==> src/rtl/rom_stream_reader_if.sv <==
`default_nettype none
// ============================================================================
//  Module      : rom_stream_reader_if
//  Description : Bundle of the command, RAM-side and stream-side signals of
//                rom_stream_reader.
//                  start/baseAddr/count : transfer command (to reader)
//                  busy/done            : transfer status (from reader)
//                  memAddress/memData   : synchronous-read RAM port
//                  dataOut/dataValid/dataReady : valid/ready output stream
//                slave  modport = reader view, master modport = environment
//                view (command source, RAM and stream consumer).
//  Revision    : 1.0 - initial release
// ============================================================================
interface rom_stream_reader_if #(
  parameter int blockLength     = 32,
  parameter int addressBitWidth = 10
);
  logic                       start;
  logic [addressBitWidth-1:0] baseAddr;
  logic [addressBitWidth:0]   count;
  logic                       busy;
  logic                       done;
  logic [addressBitWidth-1:0] memAddress;
  logic [blockLength-1:0]     memData;
  logic [blockLength-1:0]     dataOut;
  logic                       dataValid;
  logic                       dataReady;

  modport slave (
    input  start, baseAddr, count, memData, dataReady,
    output busy, done, memAddress, dataOut, dataValid
  );

  modport master (
    output start, baseAddr, count, memData, dataReady,
    input  busy, done, memAddress, dataOut, dataValid
  );
endinterface
`default_nettype wire

==> src/rtl/rom_stream_reader.sv <==
`default_nettype none
// ============================================================================
//  Module      : rom_stream_reader
//  Description : Walks a contiguous RAM address window on a start command,
//                captures the 1-cycle-latency read data and presents it as a
//                valid/ready stream through a 2-entry output FIFO.
//  Ports       : clock  - rising-edge clock
//                reset  - synchronous active-high reset
//                bus    - rom_stream_reader_if.slave (command, status, RAM
//                         address/data, output stream)
//  Revision    : 1.0 - initial release
// ============================================================================
module rom_stream_reader #(
  parameter int blockLength     = 32,
  parameter int addressBitWidth = 10
) (
  input  wire logic            clock,
  input  wire logic            reset,
  rom_stream_reader_if.slave   bus
);

  localparam int AW = addressBitWidth;
  localparam int BL = blockLength;

  localparam logic [AW-1:0] c_addr_one = 1;
  localparam logic [AW:0]   c_rem_one  = 1;

  typedef enum logic [1:0] {
    S_IDLE  = 2'd0,
    S_RUN   = 2'd1,
    S_DRAIN = 2'd2
  } state_t;

  state_t          r_state;
  state_t          w_state_next;
  logic [AW-1:0]   r_addr;
  logic [AW:0]     r_remaining;
  logic            r_inflight;
  logic [BL-1:0]   r_buf [2];
  logic            r_wr_ptr;
  logic            r_rd_ptr;
  logic [1:0]      r_occ;
  logic            r_done;
  logic            w_done_next;

  logic            w_pop;
  logic            w_push;
  logic            w_latch;
  logic            w_issue;
  logic            w_drain_done;
  logic [2:0]      w_committed;

  assign w_pop   = (r_occ != 2'd0) && bus.dataReady;
  assign w_push  = r_inflight;
  assign w_latch = (r_state == S_IDLE) && bus.start;

  // Slots already claimed after this edge: buffered beats plus the read in
  // flight, minus the beat leaving now. A new read is issued only if it will
  // still find a free slot when its data arrives, so the FIFO cannot overflow.
  assign w_committed = {1'b0, r_occ} + {2'b00, r_inflight} - {2'b00, w_pop};
  assign w_issue     = (r_state == S_RUN) && (r_remaining != '0) &&
                       (w_committed < 3'd2);

  // Finished once nothing is in flight and the last buffered beat leaves
  // this cycle (or the buffer is already empty), so done follows the final
  // acceptance by exactly one cycle.
  assign w_drain_done = (r_state == S_DRAIN) && !r_inflight &&
                        ((r_occ - {1'b0, w_pop}) == 2'd0);

  always_comb begin
    w_state_next = r_state;
    w_done_next  = 1'b0;
    case (r_state)
      S_IDLE: begin
        if (bus.start) begin
          w_state_next = (bus.count == '0) ? S_DRAIN : S_RUN;
        end
      end
      S_RUN: begin
        if (w_issue && (r_remaining == c_rem_one)) begin
          w_state_next = S_DRAIN;
        end
      end
      S_DRAIN: begin
        if (w_drain_done) begin
          w_state_next = S_IDLE;
          w_done_next  = 1'b1;
        end
      end
      default: w_state_next = S_IDLE;
    endcase
  end

  always_ff @(posedge clock) begin
    if (reset) begin
      r_state     <= S_IDLE;
      r_done      <= 1'b0;
      r_addr      <= '0;
      r_remaining <= '0;
      r_inflight  <= 1'b0;
      r_buf[0]    <= '0;
      r_buf[1]    <= '0;
      r_wr_ptr    <= 1'b0;
      r_rd_ptr    <= 1'b0;
      r_occ       <= 2'd0;
    end else begin
      r_state <= w_state_next;
      r_done  <= w_done_next;

      if (w_latch) begin
        r_addr      <= bus.baseAddr;
        r_remaining <= bus.count;
      end else if (w_issue) begin
        // Natural modulo-2^AW wrap of the address counter is intended.
        r_addr      <= r_addr + c_addr_one;
        r_remaining <= r_remaining - c_rem_one;
      end

      // The RAM sampled r_addr at this edge; its data is valid next cycle.
      r_inflight <= w_issue;

      if (w_push) begin
        r_buf[r_wr_ptr] <= bus.memData;
        r_wr_ptr        <= ~r_wr_ptr;
      end
      if (w_pop) begin
        r_rd_ptr <= ~r_rd_ptr;
      end
      r_occ <= r_occ + {1'b0, w_push} - {1'b0, w_pop};
    end
  end

  assign bus.memAddress = r_addr;
  assign bus.dataOut    = r_buf[r_rd_ptr];
  assign bus.dataValid  = (r_occ != 2'd0);
  assign bus.busy       = (r_state != S_IDLE);
  assign bus.done       = r_done;

endmodule
`default_nettype wire

==> src/flat_wrapper.sv <==
// flat-port wrapper written by rule: the top's interface ports become plain ports
module rom_stream_reader_flat 
#(
  parameter int blockLength     = 32,
  parameter int addressBitWidth = 10
)
  (clock, reset, bus_start, bus_baseAddr, bus_count, bus_memData, bus_dataReady, bus_busy, bus_done, bus_memAddress, bus_dataOut, bus_dataValid);
  rom_stream_reader_if #(.blockLength(blockLength), .addressBitWidth(addressBitWidth)) bus_i ();
  input  wire logic clock;
  input  wire logic reset;
  input wire logic [$bits(bus_i.start)-1:0] bus_start;
  input wire logic [$bits(bus_i.baseAddr)-1:0] bus_baseAddr;
  input wire logic [$bits(bus_i.count)-1:0] bus_count;
  input wire logic [$bits(bus_i.memData)-1:0] bus_memData;
  input wire logic [$bits(bus_i.dataReady)-1:0] bus_dataReady;
  output wire logic [$bits(bus_i.busy)-1:0] bus_busy;
  output wire logic [$bits(bus_i.done)-1:0] bus_done;
  output wire logic [$bits(bus_i.memAddress)-1:0] bus_memAddress;
  output wire logic [$bits(bus_i.dataOut)-1:0] bus_dataOut;
  output wire logic [$bits(bus_i.dataValid)-1:0] bus_dataValid;
  assign bus_i.start = bus_start;
  assign bus_i.baseAddr = bus_baseAddr;
  assign bus_i.count = bus_count;
  assign bus_i.memData = bus_memData;
  assign bus_i.dataReady = bus_dataReady;
  assign bus_busy = bus_i.busy;
  assign bus_done = bus_i.done;
  assign bus_memAddress = bus_i.memAddress;
  assign bus_dataOut = bus_i.dataOut;
  assign bus_dataValid = bus_i.dataValid;
  rom_stream_reader #(.blockLength(blockLength), .addressBitWidth(addressBitWidth)) u_core (.clock(clock), .reset(reset), .bus(bus_i));
endmodule
==> config.mk <==
export PLATFORM = asap7
export DESIGN_NAME = rom_stream_reader_flat
export DESIGN_NICKNAME = d
export VERILOG_FILES = /design/src/rtl/rom_stream_reader_if.sv /design/src/rtl/rom_stream_reader.sv /design/src/flat_wrapper.sv
export SDC_FILE = /design/constraint.sdc
export NUM_CORES = 1
export LEC_CHECK = 0
export ABC_AREA = 1
export BUFFER_PORTS_ARGS = -buffer_cell BUFx4_ASAP7_75t_R
export CORE_MARGIN = 2
export CORE_UTILIZATION = 35
export CORNER = BC
export CTS_CLUSTER_SIZE = 8
export DETAILED_ROUTE_END_ITERATION = 7
export SLEW_MARGIN = 40
export SYNTH_ARGS = -nofsm -noshare
export SYNTH_HDL_FRONTEND = slang
export SYNTH_SLANG_ARGS = --single-unit
==> constraint.sdc <==
# times in ps, capacitances in fF
create_clock -name clock -period 240 [get_ports clock]
set_input_delay 12 -clock clock [delete_from_list [all_inputs] [get_ports clock]]
set_output_delay 12 -clock clock [all_outputs]
set_load 0.5 [all_outputs]
==> metrics.md, run 1 <==
| Metric | Value |
|---|---|
| Synthesized Nets | `~590` |
| VDD IR max | `about 0.0055 V` |
| Asr flop ratio synth | `0%` |
| # rows | `50` |
| Starting Density | `a little over a third` |
| Worst-path clk slew | `22 ps` |
| Cell Area, Synth | `about 66 sq um` |
| Clk_skew | `around 3.6 ps` |
| CTS H-Tree Depth | `3` |
| Drt pass-1 iters | `4` |
| Drt drc | `0` |
| Gpl congestion | `~0.54` |
| Vias | `around 5.2k` |
| Root buffer cell | `BUFx4` |
| LEAKAGE | `approximately 53 nW` |
| YS warnings | `1` |
| Status | `finished, final reports clean` |
| Routed Antenna Nets | `0` |
| RSZ-0062 raised after global routing | `no` |
| Average cell area after synthesis | `between 0.1 and 0.15 sq um` |
| Maximum number of pins on one net before global-route repair | `65` |
| Grt ovf | `0` |
| Switching Share | `approximately a third` |
| WL M4 | `169 microns` |
| Yosys reg bits | `94` |
| Dpl ws | `about 17 ps` |
| Hpwl dp | `between 1 and 1.5 mm` |
| Max-slew violations | `0` |
| Die X | `about 18 microns` |
| CP startpoint kind | `register` |
| Compound-Gate Fraction of Synth Area | `between 30% and 40%` |
| Clock power frac | `between 20% and 30%` |
| Total Routed Length | `around 1.5 mm` |
| Mapped Cells | `around 530` |
| Fin Setup TNS | `0 ps` |
| Share of layout cells above drive strength 1 | `a little under two fifths` |
| Fin crit period | `229.6 ps` |
| Avg WL per Cell | `1.905 microns` |
| CP Max Fanout | `17` |
| Post-synthesis simple-gate area fraction | `~16%` |
| Dominant synthesized flop cell | `DFFHQNx1` |
| Worst EP arrival | `around 270 ps` |
| Io pins | `102` |
| DP Cell Count | `705` |
| P&R area growth vs syn | `30.75%` |
| Max Cap Violations | `0` |
| Pwr/cell area | `between 20000 and 25000 nW/um^2` |
| Total GRT Usage | `~6.0%` |
| IO Port Bufs | `~100` |
| Crit. End Element | `register` |
| Vias per cell | `6.456` |
| Diode count | `0` |
| Adder-cell share of the synthesized area | `0%` |
| Final Hold Fails | `0` |
| WL M2 | `approximately 620 microns` |
| Worst-Margin Slew | `about 120 ps` |
| Core region area | `184.4 sq um` |
| Die height | `about 18 microns` |
| CP Class | `reg2reg` |
| Net switching power | `a little under 0.7 mW` |
| Seq/Total Area, Yosys | `approximately 42%` |
| Max-slew headroom | `63.49%` |
| Clk Latency, worst-skew pair | `50 ps` |
| Worst hold path type | `in2reg` |
| Main combinational cell family by area after synthesis | `compound AO/OA/AOI/OAI gates` |
| CTS Buf Count | `9` |
| Vias in the first global route | `4974` |
| Clock Path Buffers | `2` |
| Non-Filler Instances | `slightly above 800` |
| First-pass GRT wire length | `around 2.5 mm` |
| Highest Clock Rate | `between 4 and 5 GHz` |
| Final WS setup | `10.43 ps` |
| CTS tree | `built` |
| Final net count | `around 760` |
| Unique masters post-synth | `27` |
| Comb pwr share | `~39%` |
| Setup violators final | `0` |
| Post-synthesis xor/xnor area fraction | `1.460%` |
| Critical Path RT | `~280 ps` |
| P_int | `about 1.3 mW` |
| Routed wl M3 | `721 microns` |
| Initial DRC count | `approximately 160` |
| Final worst path period share | `about 96%` |
| Reg power frac | `just over 40%` |
| Sink Count | `between 90 and 100` |
| Die area | `between 300 and 400 sq um` |
stage by stage:
step                instance area [sq um]  power, mW  hold slack (ps)  utilization, %
finish                              86.18      1.932            2.974           46.73
global route                        86.18      2.002           0.5036           46.73
CTS                                 85.99      1.943           0.4187           46.62
detailed placement                  77.33      1.532            34.57           41.93
global placement                    77.33      1.524            34.46           41.93
floorplan                           65.92      1.374            16.03               -
worst max-delay path: stages (launching register included):
cell and delay (ps):
DFFHQNx2 52, NAND2x1 18, NOR2x1 18, NAND2x1 21, OA21x2 23, AOI21x1 11
BUFx6f 23, INVx3 17, OAI21x1 11, AOI21x1 9, BUFx2 15
cell families (layout without fill, tap and decap cells):
logic type             after synthesis  after routing
AO/OA/AOI/OAI                      186            186
XOR/XNOR                             6              6
buffers and inverters              136            316
flip-flops                          94             94
AND/OR/NAND/NOR                    110            110
layer usage:
metal / track usage [%] / up-vias / part of all wire [%]
M6: 0 / 0 / 0
M3: 11.48 / 269 / 47
M1: - / 2161 / -
M2: 13.50 / 2766 / 40
M7: 0 / - / 0
M5: 1.138 / 0 / 2.2
M4: 2.997 / 46 / 11
what timing repair did:
item / 4_1_cts / 5_1_grt
resized for setup: 0 / 2
setup buffers: 0 / 1
endpoints found under the setup margin: 0 / 1
hold endpoints to repair: 89 / 1
hold buffers: 89 / 1
state kept, by name, indices dropped and copies added, names as in the netlist, named ones only:
register	flops
u_core.bus.memAddress	10
u_core.r_remaining	11
u_core.r_occ	2
u_core.r_inflight	1
u_core.r_state	2
u_core.r_wr_ptr	1
u_core.r_rd_ptr	1
u_core.bus.done	1
u_core.r_buf	64
layout make-up:
type	instances	area [sq um]
fill	952	98.25
multi-input combinational	302	31.23
sequential	94	27.44
timing repair buffer	204	18.18
inverter	96	4.243
tap	100	2.916
clock buffer	12	1.545
clock inverter	4	0.6269
power groups by stage:
| stage | Clock [mW] | Combinational [mW] | Sequential, mW |
|---|---|---|---|
| detailed placement | 0 | 0.717 | 0.815 |
| CTS | 0.400 | 0.753 | 0.790 |
| global route | 0.417 | 0.791 | 0.794 |
| floorplan | 0 | 0.583 | 0.790 |
| finish | 0.390 | 0.753 | 0.789 |
| global placement | 0 | 0.710 | 0.814 |
layout by cell type (no fill, tap or decap), types with 2 or more instances in the layout:
cell type / count
OR4x1: 3
XOR2x2: 5
BUFx6f: 3
AND2x2: 7
INVx1: 94
BUFx2: 91
AO21x1: 55
AOI21x1: 25
NOR3x1: 3
BUFx3: 10
INVx3: 2
DFFHQNx1: 92
NAND3x1: 3
NOR2x1: 51
AND3x1: 16
AO32x1: 64
OA21x2: 21
BUFx4: 110
NAND2x1: 22
INVx6: 2
OAI21x1: 19
DFFHQNx2: 2
final timing paths:
check	end	startpoint	depth (start not counted)	slack, ps
setup / recovery	u_core.bus.memAddress[6]	u_core.r_remaining[2]	10	10
hold / removal	u_core.bus.memAddress[9]	bus_baseAddr[9]	6	3
setup reg to reg	u_core.bus.memAddress[6]	u_core.r_remaining[2]	10	10
hold reg to reg	u_core.bus.memAddress[2]	u_core.bus.memAddress[2]	1	37
cell usage after synthesis (2+ instances only):
| cell | n | area share [%] |
|---|---|---|
| AO32x1 | 64 | 11 |
| OA21x2 | 21 | 3.3 |
| AO21x1 | 55 | 7.3 |
| AND3x1 | 16 | 2.1 |
| INVx2 | 2 | 0.18 |
| BUFx3 | 6 | 0.80 |
| NAND3x1 | 3 | 0.73 |
| OAI21x1 | 19 | 3.4 |
| DFFHQNx1 | 94 | 42 |
| XOR2x2 | 5 | 1.2 |
| NAND2x1 | 22 | 2.9 |
| AND2x2 | 7 | 0.93 |
| INVx1 | 94 | 6.2 |
| OR4x1 | 3 | 0.46 |
| NOR3x1 | 3 | 0.73 |
| NOR2x1 | 51 | 6.8 |
| BUFx2 | 33 | 3.6 |
| AOI21x1 | 25 | 4.4 |
No activity file was read; power rests on OpenSTA's default activity.
==> run 2: changes to the inputs <==
--- a/config.mk
+++ b/config.mk
@@ -5,7 +5,7 @@
 export SDC_FILE = /design/constraint.sdc
 export NUM_CORES = 1
 export LEC_CHECK = 0
-export ABC_AREA = 1
+export ABC_AREA = 0
 export BUFFER_PORTS_ARGS = -buffer_cell BUFx4_ASAP7_75t_R
 export CORE_MARGIN = 2
 export CORE_UTILIZATION = 35
==> run 2 against run 1 <==
Highest routed layer unchanged. Non-clock buffer count is 5 higher. Largest cell class unchanged. Core utilization is 1.3 points higher. Global-route usage is 0.24 points higher.
==> metrics.md, run 2 <==
| Metric | Value |
|---|---|
| Worst-Margin Slew | `~80 ps` |
| Buf/Inv on CP | `2` |
| Pwr/cell area | `roughly 20000 nW/um^2` |
| Top-count cell post-synth | `DFFHQNx1` |
| Mapped Cells | `505` |
| P&R area growth vs syn | `32.94%` |
| Reg power frac | `a little over two fifths` |
| Highest Clock Rate | `around 4.5 GHz` |
| Crit. End Element | `output port` |
| Final Hold Fails | `0` |
| Net switching power | `0.4664 mW` |
| Unique masters post-synth | `28` |
| Top delay family on crit path | `flip-flops` |
| Cell Area, Synth | `roughly 64 sq um` |
| Avg WL per Cell | `roughly 2.0 microns` |
| CTS tree | `built` |
| Initial DRC count | `roughly 170` |
| Io pins | `102` |
| FF-to-FF setup slack | `roughly 33 ps` |
| Starting Density | `a little over a third` |
| Design area | `approximately 86 sq um` |
| Die height | `17.57 microns` |
| R2R cell count | `5` |
| Post-synthesis simple-gate area fraction | `21.05%` |
| Worst-path clk slew | `about 21 ps` |
| Fillers | `around 900` |
| Vias | `just over 5k` |
| Status | `finished, final reports clean` |
| Maximum number of pins on one net before global-route repair | `33` |
| Vias in the first global route | `5027` |
| Compound-Gate Fraction of Synth Area | `about 24%` |
| Max-slew violations | `0` |
| LEAKAGE | `54.32 nW` |
| Adder-cell share of the synthesized area | `0%` |
| IO Port Bufs | `around 100` |
| Setup bufs post-CTS | `0` |
| CP Class | `reg2out` |
| Max-slew headroom | `between 70% and 80%` |
| Critical path's slowest cell | `DFFHQNx2` |
| Vias per cell | `between 6 and 7` |
| Total GRT Usage | `under 10%` |
| P_int | `approximately 1.2 mW` |
| Area share of the largest cell type after synthesis | `42.51%` |
| Hold Path Depth | `4` |
| CTS H-Tree Depth | `3` |
| Grt ovf | `0` |
| Worst EP arrival | `about 210 ps` |
| Final net count | `approximately 750` |
| CTS Buf Count | `9` |
| Die area | `308.8 sq um` |
| Hold EP | `u_core.bus.memAddress[4]` |
| VDD IR max | `around 0.0056 V` |
| Cell breakdown of the critical path | `BUFx6f > NAND2x1 > OA21x2 > BUFx4` |
| Worst hold path type | `in2reg` |
| RSZ-0062 raised after global routing | `no` |
| Critical Path RT | `228 ps` |
| YS warnings | `1` |
| Die X | `~18 microns` |
| Fin Setup TNS | `0 ps` |
| Sink Count | `94` |
| Final worst path period share | `91.69%` |
| Max FFs per register | `64` |
| Switching Share | `between 20% and 30%` |
| Dominant synthesized flop cell | `DFFHQNx1` |
| CP max stage delay | `69 ps` |
| DP Area | `76.27 sq um` |
| Yosys reg bits | `94` |
| CP startpoint kind | `register` |
| Main combinational cell family by area after synthesis | `compound AO/OA/AOI/OAI gates` |
| Share of layout cells above drive strength 1 | `between 40% and 50%` |
| Most flop-heavy register | `u_core.r_buf` |
| Hpwl dp | `1.088 mm` |
| Diode count | `0` |
| Cell taking the most area after synthesis | `DFFHQNx1` |
| Average cell area after synthesis | `about 0.13 sq um` |
| Seq/Total Area, Yosys | `between 40% and 50%` |
| Comb pwr share | `29.0%` |
| CP Max Fanout | `26` |
| Total Routed Length | `1.575 mm` |
| Clk Latency, worst-skew pair | `just under 50 ps` |
| Root buffer cell | `BUFx4` |
| Drt pass-1 iters | `2` |
| Synth top cells by count | `DFFHQNx1, INVx1, AO22x1` |
| Synthesized Nets | `about 560` |
| Clock Path Buffers | `2` |
| Drt drc | `0` |
| Routed Antenna Nets | `0` |
| Asr flop ratio synth | `0%` |
| Gpl congestion | `between 0.5 and 0.6` |
| Most frequent cells in the layout | `BUFx4, BUFx2, DFFHQNx1` |
| Top cells by area, synth | `DFFHQNx1, AO22x1, OA21x2, INVx1, NAND2x1` |
| Clock power frac | `between 20% and 30%` |
| Max Cap Violations | `0` |
| R2R Path End | `u_core.bus.memAddress[9]` |
| Core region area | `around 180 sq um` |
| Clk_skew | `about 2.9 ps` |
| Final core utilization | `a little under half` |
| Post-synthesis xor/xnor area fraction | `1.764%` |
| Reg2reg start | `u_core.bus.memAddress[3]` |
| # rows | `49` |
| First-pass GRT wire length | `around 2.5 mm` |
| Setup violators final | `0` |
| Fin crit period | `about 220 ps` |
| Commonest non-fill, non-tap cell in the layout | `BUFx4` |
| Hold_sp | `bus_baseAddr[4]` |
-- run 2: cell count changes in the layout (fill, tap and decap cells not counted), sizes merged, moves of 18 or more --
cell	change
AO32	-58
AOI21	-18
OR3	+24
NAND2	+19
OAI21	-19
NOR2	-43
OA21	+22
AO22	+68
AO21	-51
-- run 2: cells by family after synthesis --
kind of cell / Yosys count
AO/OA/AOI/OAI: 132
XOR/XNOR: 7
buffers and inverters: 127
flip-flops: 94
AND/OR/NAND/NOR: 145
-- run 2: routing by layer --
metal	GRT usage (%)	wire length, microns	vias up
M1	-	-	2111
M2	13.81	652	2770
M3	12.03	720	247
M4	2.587	149	52
M5	1.898	52	0
M6	0	0	0
M7	0	0	-
-- run 2: cell type report --
cell class                 instances  area [sq um]  area share (%)
clock buffer                      14         2.216           2.585
clock inverter                     2        0.1750          0.2041
inverter                          93         4.082           4.762
multi-input combinational        284         30.46           35.53
sequential                        94         27.43           31.99
tap                               98         2.858           3.333
timing repair buffer             209         18.52           21.60
-- run 2: worst max-delay path by stage --
stage                              from                        to  slack (ps)  cells past startpoint
2_1_floorplan  u_core.bus.memAddress[3]  u_core.bus.memAddress[9]          40                      5
3_3_place_gp   u_core.bus.memAddress[3]  u_core.bus.memAddress[9]          33                      5
3_5_place_dp   u_core.bus.memAddress[3]  u_core.bus.memAddress[9]          32                      5
4_1_cts                        register            bus_dataOut[6]          21                      4
5_1_grt                        register            bus_dataOut[5]          12                      4
6_report                       register            bus_dataOut[5]          20                      4
-- run 2: worst min-delay path, delay by kind of cell --
kind | cells | cell delay (ps)
AOI/OAI and AO/OA | 1 | 13
buffers and inverters | 3 | 40
-- run 2: what timing repair did --
item,CTS,global route
hold endpoints to repair,85,7
hold buffers,92,5
resized for setup,0,0
-- run 2: power by group through the flow --
stage / Clock, mW / Combinational (mW) / Sequential [mW]
after detailed placement: 0 / 0.452 / 0.755
final: 0.458 / 0.486 / 0.730
after CTS: 0.465 / 0.488 / 0.730
after floorplan: 0 / 0.316 / 0.746
after global routing: 0.479 / 0.509 / 0.734
after global placement: 0 / 0.450 / 0.754
-- run 2: through the flow --
| stage | setup WS (ps) | hold WS, ps | cells | total power [mW] |
|---|---|---|---|---|
| final | 19.94 | 2.591 | 794 | 1.675 |
| after floorplan | 39.67 | 14.60 | 505 | 1.062 |
| after detailed placement | 32.13 | 32.64 | 681 | 1.207 |
| after global routing | 12.18 | 0.4629 | 794 | 1.722 |
| after CTS | 21.08 | 0.03419 | 789 | 1.683 |
| after global placement | 33.45 | 32.62 | 681 | 1.204 |
==> run 3: changes to the inputs <==
--- a/config.mk
+++ b/config.mk
@@ -7,7 +7,6 @@
 export LEC_CHECK = 0
 export ABC_AREA = 0
 export BUFFER_PORTS_ARGS = -buffer_cell BUFx4_ASAP7_75t_R
-export CORE_MARGIN = 2
 export CORE_UTILIZATION = 35
 export CORNER = BC
 export CTS_CLUSTER_SIZE = 8
==> run 3 against run 2 <==
Count of clock-buffer cells in the layout down 3. Flip-flop and latch count is the same. Register-to-register slack got worse by 3 ps. Global-route usage grew 1.1 points. Clock skew is 0.75 ps higher. Critical path depth unchanged. Clock power fell by 19%. First-iteration DRC count is 46% lower. Largest cell class unchanged. Largest power group unchanged.
==> metrics.md, run 3 (synthesis results as in run 2) <==
| Metric | Value |
|---|---|
| Grt ovf | `0` |
| Commonest non-fill, non-tap cell in the layout | `BUFx4` |
| Vias | `around 5k` |
| Clk_skew | `~3.7 ps` |
| Worst hold slack | `around 2.0 ps` |
| Io pins | `a little over 100` |
| Final net count | `~750` |
| WL M4 | `120 microns` |
| RSZ-0062 raised after global routing | `no` |
| Hold Path Depth | `4` |
| Routed Antenna Nets | `0` |
| Fin crit period | `around 220 ps` |
| Die height | `between 15 and 20 microns` |
| Share of layout cells above drive strength 1 | `between 40% and 50%` |
| CTS Buf Count | `9` |
| Clk Latency, worst-skew pair | `roughly 50 ps` |
| Die X | `15.57 microns` |
| FF/Latch Area | `around 27 sq um` |
| R2R cell count | `6` |
| CTS tree | `built` |
| Worst EP arrival | `213 ps` |
| Setup violators final | `0` |
| CP startpoint kind | `register` |
| Diode count | `0` |
| Highest Clock Rate | `~4.4 GHz` |
| Top sig layer | `M5` |
| First-pass GRT wire length | `roughly 2.3 mm` |
| Pwr/cell area | `18440 nW/um^2` |
| DP Cell Count | `roughly 680` |
| Max-slew violations | `0` |
| LEAKAGE | `about 54 nW` |
| Maximum number of pins on one net before global-route repair | `39` |
| Avg WL per Cell | `~1.8 microns` |
| Total Routed Length | `~1.4 mm` |
| P&R area growth vs syn | `33.46%` |
| Vias in the first global route | `approximately 4.9k` |
| Drt pass-1 iters | `2` |
| Sink Count | `94` |
| Worst-path clk slew | `between 20 and 25 ps` |
| Non-Filler Instances | `800` |
| Worst hold path type | `in2reg` |
| Fillers | `between 800 and 900` |
| # rows | `49` |
| Initial DRC count | `90` |
| Final worst path period share | `between 90 and 100%` |
| FF-to-FF setup slack | `approximately 30 ps` |
| Most flop-heavy register | `u_core.r_buf` |
| Root buffer cell | `BUFx4` |
| Critical Path RT | `between 200 and 250 ps` |
| Gpl congestion | `~0.53` |
| Hold_sp | `bus_memData[15]` |
| Starting Density | `36.11%` |
| Max Cap Violations | `0` |
| Die area | `242.5 sq um` |
| Clock Path Buffers | `2` |
| Final core utilization | `about half` |
| Crit. End Element | `output port` |
| IO Port Bufs | `just over 100` |
| Total GRT Usage | `about 7.3%` |
| VDD IR max | `about 0.0046 V` |
| Hpwl dp | `962 microns` |
| Multi-input logic area | `about 30 sq um` |
| Core region area | `approximately 180 sq um` |
| Final Hold Fails | `0` |
| Vias per cell | `between 6 and 7` |
| Drt drc | `0` |
| Max-slew headroom | `73.11%` |
| CTS H-Tree Depth | `3` |
| Hold EP | `u_core.r_buf[0][15]` |
| CP Class | `reg2out` |
| Fin Setup TNS | `0 ps` |
| Most frequent cells in the layout | `BUFx4, BUFx2, DFFHQNx1` |
| Max FFs per register | `64` |
| Reg2reg start | `u_core.r_inflight` |
| Status | `finished, final reports clean` |
| Routed wl M3 | `647 microns` |
| WL M2 | `620 microns` |
| Worst-Margin Slew | `roughly 86 ps` |
| CP Max Fanout | `22` |
| R2R Path End | `u_core.bus.memAddress[2]` |
-- run 3: routing by layer --
layer | GRT usage, % | vias up
M6 | 0 | 0
M3 | 13.43 | 275
M2 | 17.74 | 2678
M7 | 0 | -
M1 | - | 2123
M5 | 2.267 | 0
M4 | 2.247 | 51
-- run 3: metrics by stage --
stage,instance area (sq um),total power [mW],setup slack [ps]
after CTS,85.34,1.592,13.06
after global placement,75.98,1.198,33.43
after global routing,86.07,1.638,6.291
after detailed placement,75.98,1.201,30.66
final,86.07,1.587,15.04
after floorplan,64.49,1.062,39.67
-- run 3: critical path: stages, from the launching register on --
cell      delay, ps
DFFHQNx2         70
BUFx3            41
NAND2x1          14
OA21x2           17
BUFx4            17
-- run 3: layout make-up --
type | instances | share of cell area, %
Multi-Input combinational cell | 284 | 35.39
Sequential cell | 94 | 31.87
Timing Repair Buffer | 215 | 21.85
Inverter | 93 | 4.743
Tap cell | 98 | 3.320
Clock buffer | 11 | 1.423
Clock inverter | 5 | 1.406
-- run 3: worst max path at each step --
stage | depth (start not counted) | from | slack (ps) | end
after detailed placement | 6 | u_core.r_inflight | 31 | u_core.bus.memAddress[2]
final | 4 | register | 15 | bus_dataOut[31]
after floorplan | 5 | u_core.bus.memAddress[3] | 40 | u_core.bus.memAddress[9]
after CTS | 4 | register | 13 | bus_dataOut[30]
after global placement | 6 | u_core.r_inflight | 33 | u_core.bus.memAddress[2]
after global routing | 4 | register | 6 | bus_dataOut[30]
-- run 3: what timing repair did --
| action | in CTS | in global routing |
|---|---|---|
| setup buffers | 0 | 0 |
| hold buffers | 95 | 10 |
| gates resized for setup | 0 | 0 |
| hold endpoints to repair | 86 | 12 |
-- run 3: power breakdown --
| part | internal, mW | total (mW) | switching, mW |
|---|---|---|---|
| registers | 0.676 | 0.729 | 0.0532 |
| logic | 0.284 | 0.485 | 0.201 |
| clock network | 0.145 | 0.373 | 0.228 |
